[src/rtl/cfa_frame_sequencer.sv]
// Frame-level controller for the CFA demosaic core: accepts and shadows the per-frame
// config, starts the core, counts write strobes to end of frame, drains, and recovers via hold.
module cfa_frame_sequencer #(
  parameter int unsigned rowBitWidth  = 11,
  parameter int unsigned colBitWidth  = 11,
  parameter int unsigned DRAIN_CYCLES = 3,
  parameter int unsigned FLUSH_CYCLES = 4,
  parameter int unsigned WDT_BW       = 20
) (
  input  logic                          clk,
  input  logic                          rst,
  input  logic                          cfg_valid,
  output logic                          cfg_ready,
  input  logic signed [rowBitWidth-1:0] cfg_rowMax,
  input  logic signed [colBitWidth-1:0] cfg_colMax,
  input  logic [1:0]                    cfg_pattern,
  input  logic [49:0]                   cfg_th,
  output logic signed [rowBitWidth-1:0] rowMax,
  output logic signed [colBitWidth-1:0] colMax,
  output logic [1:0]                    patternSelect,
  output logic [49:0]                   th,
  output logic                          core_start,
  output logic                          core_hold,
  input  logic                          wr_strobe,
  input  logic                          abort,
  input  logic                          irq_clear,
  output logic                          busy,
  output logic                          done_irq,
  output logic [2:0]                    status,
  output logic [21:0]                   pix_cnt
);
  typedef enum logic [2:0] {
    S_IDLE, S_LOAD, S_START, S_RUN, S_DRAIN, S_DONE, S_FLUSH
  } state_t;

  localparam int unsigned CNT_MAX = (DRAIN_CYCLES > FLUSH_CYCLES) ? DRAIN_CYCLES : FLUSH_CYCLES;
  localparam int unsigned CNT_W   = $clog2(CNT_MAX + 1);
  localparam logic [CNT_W-1:0]  DRAIN_LAST = CNT_W'(DRAIN_CYCLES - 1);
  localparam logic [CNT_W-1:0]  FLUSH_LAST = CNT_W'(FLUSH_CYCLES - 1);
  localparam logic [WDT_BW-1:0] WDT_LAST   = {{(WDT_BW-1){1'b1}}, 1'b0};

  state_t                        r_state, w_next;
  logic [CNT_W-1:0]              r_cnt;
  logic [WDT_BW-1:0]             r_wdt;
  logic [21:0]                   r_total, r_pix;
  logic [2:0]                    r_status;
  logic                          r_irq;
  logic signed [rowBitWidth-1:0] r_rowMax;
  logic signed [colBitWidth-1:0] r_colMax;
  logic [1:0]                    r_pattern;
  logic [49:0]                   r_th;

  logic        w_cfg_bad, w_accept, w_cfg_err, w_pix_inc, w_set_irq, w_set_abort, w_set_tmo;
  logic [21:0] w_rows, w_cols;

  assign w_cfg_bad = cfg_rowMax[rowBitWidth-1] || (cfg_rowMax == '0) ||
                     cfg_colMax[colBitWidth-1] || (cfg_colMax == '0);
  assign w_rows    = 22'($unsigned(r_rowMax)) + 22'd1;
  assign w_cols    = 22'($unsigned(r_colMax)) + 22'd1;

  always_ff @(posedge clk or posedge rst) begin
    if (rst) r_state <= S_IDLE;
    else     r_state <= w_next;
  end

  always_comb begin
    w_next      = r_state;
    w_accept    = 1'b0;
    w_cfg_err   = 1'b0;
    w_pix_inc   = 1'b0;
    w_set_irq   = 1'b0;
    w_set_abort = 1'b0;
    w_set_tmo   = 1'b0;
    cfg_ready   = 1'b0;
    busy        = 1'b1;
    core_start  = 1'b0;
    core_hold   = 1'b0;
    unique case (r_state)
      S_IDLE, S_DONE: begin
        cfg_ready = 1'b1;
        busy      = 1'b0;
        if (cfg_valid) begin
          if (w_cfg_bad) begin
            w_cfg_err = 1'b1;
            w_set_irq = 1'b1;
          end else begin
            w_accept = 1'b1;
            w_next   = S_LOAD;
          end
        end
      end
      S_LOAD:  w_next = S_START;
      S_START: begin
        core_start = 1'b1;
        w_next     = S_RUN;
      end
      S_RUN: begin
        if (wr_strobe) begin
          if (r_pix != r_total) w_pix_inc = 1'b1;
          if (r_pix + 22'd1 == r_total) w_next = S_DRAIN;
        end else if (r_wdt == WDT_LAST) begin
          w_set_tmo = 1'b1;
          w_next    = S_FLUSH;
        end
      end
      S_DRAIN: begin
        if (r_cnt == DRAIN_LAST) begin
          w_next    = S_DONE;
          w_set_irq = 1'b1;
        end
      end
      S_FLUSH: begin
        core_hold = 1'b1;
        if (r_cnt == FLUSH_LAST) begin
          w_next    = S_IDLE;
          w_set_irq = 1'b1;
        end
      end
      default: w_next = S_IDLE;
    endcase
    // Abort overrides every other transition but leaves the strobe count update intact.
    if (abort && (r_state inside {S_LOAD, S_START, S_RUN, S_DRAIN})) begin
      w_set_abort = 1'b1;
      w_set_tmo   = 1'b0;
      w_set_irq   = 1'b0;
      w_next      = S_FLUSH;
    end
  end

  always_ff @(posedge clk or posedge rst) begin
    if (rst) begin
      r_cnt     <= '0;
      r_wdt     <= '0;
      r_total   <= '0;
      r_pix     <= '0;
      r_status  <= '0;
      r_irq     <= 1'b0;
      r_rowMax  <= '0;
      r_colMax  <= '0;
      r_pattern <= '0;
      r_th      <= '0;
    end else begin
      if (w_next != r_state)                      r_cnt <= '0;
      else if (r_state inside {S_DRAIN, S_FLUSH}) r_cnt <= r_cnt + 1'b1;

      if (r_state == S_RUN && !wr_strobe) r_wdt <= r_wdt + 1'b1;
      else                                r_wdt <= '0;

      if (r_state == S_LOAD) r_total <= w_rows * w_cols;

      if (w_accept) begin
        r_rowMax  <= cfg_rowMax;
        r_colMax  <= cfg_colMax;
        r_pattern <= cfg_pattern;
        r_th      <= cfg_th;
        r_status  <= '0;
        r_pix     <= '0;
      end else begin
        if (w_cfg_err)   r_status[0] <= 1'b1;
        if (w_set_abort) r_status[1] <= 1'b1;
        if (w_set_tmo)   r_status[2] <= 1'b1;
        if (w_pix_inc)   r_pix       <= r_pix + 22'd1;
      end

      if (w_set_irq)      r_irq <= 1'b1;
      else if (irq_clear) r_irq <= 1'b0;
    end
  end

  assign rowMax        = r_rowMax;
  assign colMax        = r_colMax;
  assign patternSelect = r_pattern;
  assign th            = r_th;
  assign done_irq      = r_irq;
  assign status        = r_status;
  assign pix_cnt       = r_pix;

endmodule

[config.mk]
export PLATFORM = ihp-sg13g2
export DESIGN_NAME = cfa_frame_sequencer
export DESIGN_NICKNAME = d
export VERILOG_FILES = /design/src/rtl/cfa_frame_sequencer.sv
export SDC_FILE = /design/constraint.sdc
export NUM_CORES = 1
export LEC_CHECK = 0
export BUFFER_PORTS_ARGS = -buffer_cell sg13g2_buf_2
export CAP_MARGIN = 15
export CORE_MARGIN = 18
export CORE_UTILIZATION = 60
export DETAILED_ROUTE_END_ITERATION = 8
export PLACE_DENSITY = 0.81
export SLEW_MARGIN = 20
export SYNTH_ARGS = -nofsm -noshare
export SYNTH_HDL_FRONTEND = slang
export SYNTH_SLANG_ARGS = --single-unit
export TNS_END_PERCENT = 5
[constraint.sdc]
create_clock -name clk -period 4.3 [get_ports clk]
set_clock_uncertainty 0.2 [all_clocks]
set_input_delay 0.43 -clock clk [delete_from_list [all_inputs] [get_ports clk]]
set_output_delay 0.43 -clock clk [all_outputs]
set_load 0.01 [all_outputs]
; ---- Yosys cells after proc, flatten, opt, wreduce, memory -nomap -nowiden
; Cells that the tools add are included.
; W data, S select, Z words.
[word_totals]
mem_count = 0
wordCells = 91
ram_bits = 0
latchBits = 0
output_inout_bits = 104
ff_bits = 148
mem_bits_ro = 0
[classes]
eq_ne = 12
reduce_logical = 18
order_cmp = 0
n_shift = 0
mul = 1
bitwise = 0
div_mod_pow = 0
addsub = 5
mux = 42
[ops]
columns = operator, n
row1 = $mux W22, 2
row2 = $mux W3, 11
row3 = $mux W1, 26
row4 = $add A11 B1 Y12 const B, 2
row5 = $add A22 B1 Y22 const B, 1
row6 = $eq A22 B22 Y1, 1
row7 = $logic_not A11 Y1, 2
row8 = $mul A12 B12 Y22, 1
row9 = $ne A22 B22 Y1, 1
row10 = $add A20 B1 Y20 const B, 1
row11 = $eq A20 B20 Y1 const B, 1
row12 = $mux W20, 1
row13 = $pmux W3 S6, 1
row14 = $reduce_bool A2 Y1, 7
row15 = $eq A3 B2 Y1 const B, 4
row16 = $eq A3 B3 Y1 const B, 3
row17 = $reduce_bool A4 Y1, 1
row18 = $add A3 B1 Y3 const B, 1
row19 = $eq A3 B1 Y1 const B, 1
row20 = $logic_not A3 Y1, 1
row21 = $logic_or A1 B1 Y1, 3
row22 = $ne A3 B3 Y1, 1
row23 = $pmux W1 S3, 1
row24 = $logic_and A1 B1 Y1, 2
row25 = other kinds (2), 2

; ---- Longest topological paths before layout
; Gate-level depths: netlist of the first run.
[logic_depth]
ltp_word = 10
ltp_mapped = 28
mapped_depth_nobuf = 19

; ---- Worst setup path before layout of the first run
; OpenSTA, ideal clock, no wires.
[synth_timing]
path_kind = register -> register
startpoint = register r_rowMax[3] (netlist: rowMax[3])
endpoint = register r_total[16]
path_buffers = 8
slack_ns = 0.859
arrival_time_ns = 3.115
path_stages_with_launch = 28
setup_ns = 0.126
cell_sequence = dfrbpq_1 -> buf_8 -> and4_1 -> buf_4 -> nand3_1 -> buf_2 -> a21oi_1 -> xnor2_1 -> xnor2_1 -> buf_2 -> mux2_1 -> a21o_1 -> and3_1 -> or3_1 -> buf_1 -> and2_1 -> xnor2_1 -> or2_1 -> buf_1 -> a221oi_1 -> o21ai_1 -> buf_2 -> a21o_1 -> buf_4 -> a21o_1 -> a22oi_1 -> xnor2_1 -> o21ai_1
[synth_via]
elab_chain_cells = 2
[synth_lines]
columns = element, line_no
row1 = start: declaration, 48  ; logic signed [rowBitWidth-1:0] r_rowMax;
row2 = start signal: assignment, 152  ; r_rowMax <= cfg_rowMax;
row3 = $add A11 B1 Y12, 58  ; assign w_rows = 22'($unsigned(r_rowMax)) + 22'd1;
row4 = $mul A12 B12 Y22, 149  ; if (r_state == S_LOAD) r_total <= w_rows * w_cols;
row5 = end signal: assignment, 149
row6 = end: declaration, 45  ; logic [21:0] r_total, r_pix;
; No other way between the ends.
; A chain may end at the register's enable or synchronous reset.

; ---- Worst setup path in the final report of the first run
[layout_timing]
startpoint = register r_rowMax[3] (netlist: rowMax[3])
endpoint = register r_total[20]
; Same word-level chain as after synthesis.

==> results of run 1 <==
==> per-stage QoR <==
step,cells,setup TNS [ns],instance area [µm²],hold slack (ns)
4_1_cts,2515,0,31700,0.00724
2_1_floorplan,2316,0,29200,0.0702
3_5_place_dp,2434,0,29800,0.0833
5_1_grt,2566,-0.263,32200,0.00858
3_3_place_gp,2434,0,29800,0.0812
6_report,2566,0,32200,0.0517
==> metal layers <==
metal	global-route usage, %	vias up	wire length, µm
Metal5	0.0369	-	498
Metal3	21.9	1450	32100
Metal4	1.54	63	8880
Metal2	38.0	8476	35900
Metal1	-	8555	-
==> cell type report <==
| type | count | area share, % |
|---|---|---|
| clock inverter | 12 | 0.203 |
| timing repair buffer | 494 | 12.9 |
| inverter | 55 | 0.930 |
| sequential | 148 | 22.5 |
| clock buffer | 49 | 4.67 |
| multi-input combinational | 1808 | 58.8 |
==> timing repair <==
action | 4_1_cts | 5_1_grt
gates resized for setup | 0 | 18
hold endpoints to repair | 16 | 0
hold buffers | 16 | 0
setup buffers | 4 | 51
pin swaps | 1 | 28
endpoints found under the setup margin | 2 | 8
==> cells by family after synthesis <==
kind of cell	after synthesis	synth area share, %
AND/OR/NAND/NOR	911	27.2
AO/OA/AOI/OAI	562	19.6
buffers and inverters	360	10.5
XOR/XNOR	244	12.1
flip-flops	148	24.8
multiplexers	91	5.66
==> synth_stat cells (64+ instances only) <==
cell type / count
buf_2: 75
o21ai_1: 234
nand2_1: 220
a22oi_1: 64
dfrbpq_1: 148
nand3_1: 116
xor2_1: 65
mux2_1: 90
buf_1: 190
a21oi_1: 150
nor2_1: 211
xnor2_1: 179
==> how the worst min path moves through the flow <==
| stage | from | end | slack (ns) |
|---|---|---|---|
| after floorplan | r_total[17] | r_total[17] | 0.07 |
| after global routing | cfg_th[13] | th[13] | 0.009 |
| final | cfg_th[17] | th[17] | 0.05 |
| after global placement | status[1] | status[1] | 0.08 |
| after detailed placement | status[0] | status[0] | 0.08 |
| after CTS | cfg_th[17] | th[17] | 0.007 |
==> registers in the layout, indices dropped and copies added (netlist names) <==
name,count
th,50
pix_cnt,22
r_total,22
r_wdt,20
colMax,11
rowMax,11
r_cnt,3
r_state,3
status,3
patternSelect,2
done_irq,1
==> reports/results.ini, run 1 <==
[synth]
post_synth_main_area_contributors=dfrbpq_1 25%, xnor2_1 8.9%, o21ai_1 7.3%
yosys_warnings=1
synth_top_cell_by_area=dfrbpq_1
synth_top_flop_cell=dfrbpq_1
syn-mean-instance-area_um2=12.6
netlist_area_um2=29200
synth_top_cell_area_share_pct=24.8
syn_nets=2396
postSynthCellCount=2316
postSynthRegisterBits=148
yosysUniqueCellTypes=35
synth.yosys.seq_area_share_pct=24.8

[setup_path]
crit_start=rowMax[3]
ff2ff_path_depth=22
timing.critical_path.buf_inv=3
critPathTopFamily=simple AND/OR/NAND/NOR gates
endpoint=r_total[20]
setup.worst_path.class=register to register
cp-start-kind=register
crit_required_ns=4.35
worst_path_largest_cell_delay_ns=0.32
worstSetupPathDepth=22
worstPathCellList=and4_2 > buf_1 > nand4_1 > a22oi_1 > xnor2_1 > xnor2_1 > xor2_1 > xnor2_1 > xnor2_1 > mux2_1 > nand4_1 > buf_1 > nand2b_1 > o21ai_1 > nand3_1 > nand3_1 > nand4_1 > buf_2 > a21oi_2 > o21ai_1 > xnor2_1 > o21ai_1
crit_fanout=8
worstReg2RegStart=rowMax[3]
end_of_the_worst_register_to_register_path=r_total[20]
cp-end-kind=register
cp_data_arrival_time_ns=4.11
reg2reg_slack_ns=0.23
critPathMostFrequentCell=xnor2_1
timing.critical_path.slowest_stage_cell=and4_2

[clock_network]
clkTransAtPathRegs_ns=0.03
cts_buffers=49
max-clock-path-buffers=3
tritoncts_clock_tree=built
ctsHtreeMaxLevel=5
cts_root_buf=buf_8
insertion_delay_ns=0.37
clock_sink_count=148

[detailed_routing]
drcViolationCount=0
wl_mm=77.4
route.detailed.vias_per_inst=7.23
avgRoutedWirePerCell_um=30.2
antenna_violating_nets_post_route=0
drt_iter0_drc=2041
drt-pass1-iter-count=5
vias=18500

[floorplan]
placementRows=58
nWellTaps=0
core_area_um2=48200
initial_core_util_pct=60.6
chipWidth_um=257
fp.dieH_um=257
die_area_um2=65800
io_pins=184

[finish]
final_nets=2636
layout-drive-gt1-share_pct=10.8
area_taken_by_multi_input_logic_gates_um2=18900
layout.core_utilization_pct=66.8
final-seq-area_um2=7250
most_frequent_cells_in_the_layout=269 x buf_1, 234 x o21ai_1, 216 x nand2_1, 211 x nor2_1, 204 x buf_2
layout.filler_cells=2487
most_common_cell_after_layout_fill_and_taps_aside=buf_1
signed_area_change_from_the_synthesized_netlist_to_the_final_layout_pct=10.3
antenna_cells_inserted=0

[sta]
final-hold-violation-count=0
max_freq_mhz=246
timing_worst_slew_pin_value_ns=0.538
minimum_clock_period_after_layout_ns=4.07
finalMaxSlewViolations=0
min_period_over_period_pct=94.6
setup_violations=0
maxSlewHeadroom_pct=78.6
drv_fanout=1
final_critical_path_setup_slack_ns=0.232

[place]
port-buffer-count=183
finalWeightedCongestion=0.612
dp_slack_ns=0.0644
detailedPlacementHpwl_mm=59.8

[grt]
grt_max_degree=17
grt_pass1_wl_mm=116
grt_antenna_before_repair=0
grt.overflow.total=0
groute.usage.overall_pct=14.9
grt_pass1_vias=16600

[flow_run]
max_cap_viol_count=0

[hold_path]
holdCritPathClass=input port to register
holdPathStages=2

[run_status]
failed_checks=max-fanout violations
status=complete, but fails checks

Power of run 1 is not shown: default switching activity piles up to over one toggle a cycle in this logic, so the estimate is an artifact.
==> run 2, diff against run 1 <==
Settings changed: BUFFER_PORTS_ARGS -buffer_cell sg13g2_buf_2 to default, DONT_BUFFER_PORTS from default to 1, PLACE_DENSITY 0.81 to 0.77.
==> reports/results.ini, run 2 (synthesized netlist as in run 1, its figures left out) <==
[detailed_routing]
antenna_violating_nets_post_route=0  ; unchanged
avgRoutedWirePerCell_um=31.2  ; was 30.2 µm
wl_mm=79.2  ; was 77.4 mm
total_routed_wire_length_on_the_metal2_layer_mm=36.9  ; was 35.9 mm
metal3_length_mm=31.9  ; was 32.1 mm
drt-pass1-iter-count=5  ; unchanged
drcViolationCount=0  ; unchanged
route.detailed.vias_per_inst=7.36  ; was 7.23
metal4_wirelength_mm=10.0  ; was 8.88 mm
drt_iter0_drc=1976  ; was 2041
vias=18600  ; was 18500

[finish]
layout-drive-gt1-share_pct=6.79  ; was 10.8%
layout.filler_cells=2365  ; was 2487
final-seq-area_um2=7260  ; was 7250 µm²
final_nets=2604  ; was 2636
final-instance-count-excl-fill=2534  ; was 2566
max_reg_flops=50  ; unchanged
area_taken_by_multi_input_logic_gates_um2=19000  ; was 18900 µm²
antenna_cells_inserted=0  ; unchanged
most_frequent_cells_in_the_layout=310 x buf_1, 234 x o21ai_1, 212 x nand2_1, 207 x nor2_1, 179 x xnor2_1  ; was 269 x buf_1, 234 x o21ai_1, 216 x nand2_1, 211 x nor2_1, 204 x buf_2
most_common_cell_after_layout_fill_and_taps_aside=buf_1  ; unchanged
finalInstanceArea_um2=32400  ; was 32200 µm²
signed_area_change_from_the_synthesized_netlist_to_the_final_layout_pct=11.1  ; was 10.3%

[clock_network]
tritoncts_clock_tree=built  ; unchanged
clock_sink_count=148  ; unchanged
clkTransAtPathRegs_ns=0.03  ; about the same
insertion_delay_ns=0.39  ; was 0.37 ns
ctsHtreeMaxLevel=5  ; unchanged
cts_root_buf=buf_8  ; unchanged
max-clock-path-buffers=3  ; unchanged
cts_buffers=49  ; unchanged

[hold_path]
holdCritPathClass=input port to register  ; unchanged

[floorplan]
die_area_um2=65800  ; unchanged
chipWidth_um=257  ; unchanged
io_pins=184  ; unchanged
fp.dieH_um=257  ; unchanged
placementRows=58  ; unchanged
initial_core_util_pct=60.6  ; unchanged
nWellTaps=0  ; unchanged
core_area_um2=48200  ; unchanged

[setup_path]
worst_path_largest_cell_delay_ns=0.21  ; was 0.32 ns
cp-start-kind=register  ; unchanged
crit_fanout=7  ; was 8
timing.critical_path.buf_inv=15  ; was 3
crit_required_ns=4.33  ; was 4.35 ns
timing.critical_path.slowest_stage_cell=dfrbpq_2  ; was and4_2
cp-end-kind=register  ; unchanged
setup.worst_path.class=register to register  ; unchanged
critPathMostFrequentCell=buf_1  ; was xnor2_1
cp_data_arrival_time_ns=4.23  ; was 4.11 ns
critPathTopFamily=buffers and inverters  ; was simple AND/OR/NAND/NOR gates

[place]
port-buffer-count=0  ; was 183
dpl_cell_area_um2=28300  ; was 29800 µm²
detailedPlacementHpwl_mm=57.5  ; was 59.8 mm
dp_slack_ns=0.0757  ; was 0.0644 ns
dpl_cells=2262  ; was 2434
finalWeightedCongestion=0.578  ; was 0.612

[sta]
max_freq_mhz=238  ; was 246 MHz
maxSlewHeadroom_pct=78.2  ; was 78.6%
final_critical_path_setup_slack_ns=0.0953  ; was 0.232 ns
min_period_over_period_pct=97.8  ; was 94.6%
drv_fanout=1  ; unchanged
finalMaxSlewViolations=0  ; unchanged
final-hold-violation-count=0  ; unchanged
totalNegativeSetupSlack_ns=0  ; unchanged
minimum_clock_period_after_layout_ns=4.20  ; was 4.07 ns
setup_violations=0  ; unchanged
timing_worst_slew_pin_value_ns=0.547  ; was 0.538 ns

[grt]
grt.overflow.total=0  ; unchanged
grt_antenna_before_repair=0  ; unchanged
grt_pass1_wl_mm=115  ; was 116 mm
groute.usage.overall_pct=14.9  ; about the same
grt_pass1_vias=16100  ; was 16600
grt_max_degree=17  ; unchanged

[run_status]
failed_checks=max-fanout violations  ; unchanged
status=complete, but fails checks  ; unchanged

[flow_run]
max_cap_viol_count=0  ; unchanged

[run 2: cell count changes in the layout (fill, tap and decap cells not counted), sizes merged]
cell and change:
buf -91, dlygate4sd3 +59
[run 2: worst paths after layout]
check | from | end | slack, ns | cells after the start
min in group asynchronous | rst | th[0] | 0.11 | 1
setup reg to reg | colMax[0] | r_total[11] | 0.1 | 31
hold reg to reg | r_total[17] | r_total[17] | 0.10 | 2
hold / removal | abort | status[1] | 0.08 | 2
max in group asynchronous | rst | pix_cnt[19] | 2.69 | 5
setup / recovery | colMax[0] | r_total[11] | 0.1 | 31
[run 2: layer usage]
metal	track usage [%]	vias to the layer above	share of wire [%]
Metal1	-	8482	-
Metal2	37.9	8668	47
Metal3	21.3	1432	40
Metal4	2.12	62	13
Metal5	0.100	-	0.50
[run 2: per-stage QoR]
stage | hold WS (ns) | util, %
finish | 0.0820 | 67.2
global route | 0.0225 | 67.2
CTS | 0.0191 | 64.4
detailed placement | 0.0865 | 58.7
global placement | 0.0862 | 58.7
floorplan | 0.0702 | -
[run 2: layout make-up]
cell class                 instances  area share [%]
clock inverter                    12           0.202
inverter                          55           0.929
sequential                       148            22.4
clock buffer                      49            4.64
multi-input combinational       1808            58.5
timing repair buffer             462            13.3
[run 2: what timing repair did]
item	in CTS	in global routing
endpoints found under the hold margin	73	2
setup buffers	0	136
endpoints found under the setup margin	0	9
gates resized for setup	0	69
hold buffers	73	2
Power of run 2 is left out for the same reason.
==> run 3, diff against run 2 <==
Settings changed: ABC_AREA from default to 1, CAP_MARGIN 15 to default.
==> reports/results.ini, run 3 <==
[setup_path]
critPathTopFamily=simple AND/OR/NAND/NOR gates  ; was buffers and inverters
crit_fanout=5  ; was 7
setup.worst_path.class=register to register  ; unchanged
reg2reg_slack_ns=0.20  ; was 0.1 ns
cp-end-kind=register  ; unchanged
timing.critical_path.slowest_stage_cell=dfrbpq_1  ; was dfrbpq_2
worst_path_largest_cell_delay_ns=0.30  ; was 0.21 ns
crit_required_ns=4.35  ; was 4.33 ns
cp_data_arrival_time_ns=4.15  ; was 4.23 ns
cp-start-kind=register  ; unchanged
timing.critical_path.buf_inv=3  ; was 15
critPathMostFrequentCell=nand2_2  ; was buf_1

[detailed_routing]
drcViolationCount=0  ; unchanged
metal4_wirelength_mm=5.39  ; was 10.0 mm
drt_iter0_drc=1058  ; was 1976
total_routed_wire_length_on_the_metal2_layer_mm=28.5  ; was 36.9 mm
metal3_length_mm=22.8  ; was 31.9 mm
routed.top_layer=Metal5  ; unchanged
avgRoutedWirePerCell_um=29.6  ; was 31.2 µm
vias=12500  ; was 18600
wl_mm=56.9  ; was 79.2 mm
route.detailed.vias_per_inst=6.49  ; was 7.36
drt-pass1-iter-count=5  ; unchanged
antenna_violating_nets_post_route=0  ; unchanged

[floorplan]
die_area_um2=52900  ; was 65800 µm²
nWellTaps=0  ; unchanged
io_pins=184  ; unchanged
placementRows=51  ; was 58
fp.dieH_um=230  ; was 257 µm
core_area_um2=37300  ; was 48200 µm²
chipWidth_um=230  ; was 257 µm
initial_core_util_pct=60.6  ; about the same

[clock_network]
clkTransAtPathRegs_ns=0.03  ; about the same
insertion_delay_ns=0.38  ; was 0.39 ns
cts_root_buf=buf_8  ; unchanged
max-clock-path-buffers=3  ; unchanged
cts_buffers=49  ; unchanged
tritoncts_clock_tree=built  ; unchanged
ctsHtreeMaxLevel=5  ; unchanged
clock_sink_count=148  ; unchanged

[synth]
netlist_area_um2=22600  ; was 29200 µm²
postSynthRegisterBits=148  ; unchanged
yosys_warnings=1  ; unchanged
yosysUniqueCellTypes=36  ; was 35
synth_top_cell_by_area=dfrbpq_1  ; unchanged
synth_top_flop_cell=dfrbpq_1  ; unchanged
yosysMostFrequentCell=nand2_1  ; was o21ai_1
syn_nets=1865  ; was 2396
postSynthCellCount=1785  ; was 2316
most_frequent_cells_after_synthesis=296 x nand2_1, 210 x inv_1, 194 x nor2_1, 153 x nand3_1, 148 x dfrbpq_1  ; was 234 x o21ai_1, 220 x nand2_1, 211 x nor2_1, 190 x buf_1, 179 x xnor2_1
synth.yosys.seq_area_share_pct=32.1  ; was 24.8%
post_synth_main_area_contributors=dfrbpq_1 32%, nand2_1 9.5%, xnor2_1 7.3%  ; was dfrbpq_1 25%, xnor2_1 8.9%, o21ai_1 7.3%
synth_top_cell_area_share_pct=32.1  ; was 24.8%
syn-mean-instance-area_um2=12.7  ; was 12.6 µm²

[finish]
signed_area_change_from_the_synthesized_netlist_to_the_final_layout_pct=11.0  ; was 11.1%
most_frequent_cells_in_the_layout=294 x nand2_1, 222 x inv_1, 194 x nor2_1, 153 x nand3_1, 148 x dfrbpq_1  ; was 310 x buf_1, 234 x o21ai_1, 212 x nand2_1, 207 x nor2_1, 179 x xnor2_1
layout.core_utilization_pct=67.3  ; was 67.2%
layout-drive-gt1-share_pct=9.67  ; was 6.79%
antenna_cells_inserted=0  ; unchanged
final_nets=1993  ; was 2604
max_reg_flops=50  ; unchanged
most_common_cell_after_layout_fill_and_taps_aside=nand2_1  ; was buf_1

[sta]
maxSlewHeadroom_pct=76.5  ; was 78.2%
max_freq_mhz=244  ; was 238 MHz
timing_worst_slew_pin_value_ns=0.589  ; was 0.547 ns
setup_violations=0  ; unchanged
finalMaxSlewViolations=0  ; unchanged
rsz0062_at_grt=true
minimum_clock_period_after_layout_ns=4.10  ; was 4.20 ns
final_critical_path_setup_slack_ns=0.203  ; was 0.0953 ns
final-hold-violation-count=0  ; unchanged
drv_fanout=1  ; unchanged
min_period_over_period_pct=95.3  ; was 97.8%

[grt]
grt_pass1_wl_mm=84.0  ; was 115 mm
grt_max_degree=17  ; unchanged
groute.usage.overall_pct=13.6  ; was 14.9%
grt_pass1_vias=11700  ; was 16100
grt_antenna_before_repair=0  ; unchanged
grt.overflow.total=0  ; unchanged

[place]
dp_slack_ns=0.315  ; was 0.0757 ns
finalWeightedCongestion=0.476  ; was 0.578
port-buffer-count=0  ; unchanged
detailedPlacementHpwl_mm=38.6  ; was 57.5 mm

[flow_run]
max_cap_viol_count=0  ; unchanged

[run_status]
status=complete, but fails checks  ; unchanged
failed_checks=max-fanout violations  ; unchanged

[hold_path]
holdCritPathClass=input port to register  ; unchanged

-- run 3: cell types whose count changed in the layout (fill, tap and decap cells not counted), sizes merged, moves of 52 or more --
| cell | delta |
|---|---|
| a21oi | -59 |
| a221oi | -52 |
| a22oi | -54 |
| buf | -309 |
| inv | +174 |
| nand2 | +143 |
| o21ai | -176 |
| xnor2 | -65 |
-- run 3: per-stage QoR --
step	std cells	hold WS, ns	TNS (ns)	cell area [µm²]
after detailed placement	1783	0.0792	0	22300
final	1923	0.0296	0	25100
after global placement	1783	0.0750	0	22300
after CTS	1915	0.0118	0	25000
after global routing	1923	0.00280	-0.241	25100
after floorplan	1785	0.0590	0	22600
-- run 3: layout make-up --
class	count	area, µm²
inverters	229	1310
clock buffers	49	1500
repair buffers	151	1770
fillers	1769	12200
clock inverters	12	65.3
multi-input cells	1334	13200
flip-flops and latches	148	7250
-- run 3: final timing paths --
kind,endpoint,cells after the start,from
max reg2reg,r_total[20],33,colMax[1]
max,r_total[20],33,colMax[1]
max in group asynchronous,pix_cnt[14],6,rst
min in group asynchronous,th[40],1,rst
min reg2reg,r_wdt[0],1,r_wdt[0]
min,status[2],3,abort
-- run 3: routing by layer --
layer | global-route usage (%) | up-vias
Metal5 | 0 | -
Metal4 | 1.76 | 36
Metal3 | 19.5 | 724
Metal2 | 35.2 | 5679
Metal1 | - | 6047
-- run 3: worst register-to-register path, delay by kind of cell (launching register included) --
kind | cells | stage delay (ns)
xor gates and xnor gates | 3 | 0.56
buffers and inverters | 3 | 0.17
AOI/OAI and AO/OA | 2 | 0.29
and+or+nand+nor | 25 | 2.44
DFF | 1 | 0.30
-- run 3: logic make-up (layout without fill, tap and decap cells) --
group	count (synthesis)	in the layout	synth area share [%]
xor gates and xnor gates	176	176	11.3
DFF	148	148	32.1
and+or+nand+nor	925	925	34.7
AOI/OAI and AO/OA	176	176	7.64
buffers and inverters	303	441	9.64
muxes	57	57	4.58
-- run 3: timing repair --
item	4_1_cts	5_1_grt
resized for setup	0	3
endpoints found under the setup margin	0	7
hold buffers	71	2
setup buffers	0	6
endpoints found under the hold margin	71	2
Power of run 3 is left out for the same reason.
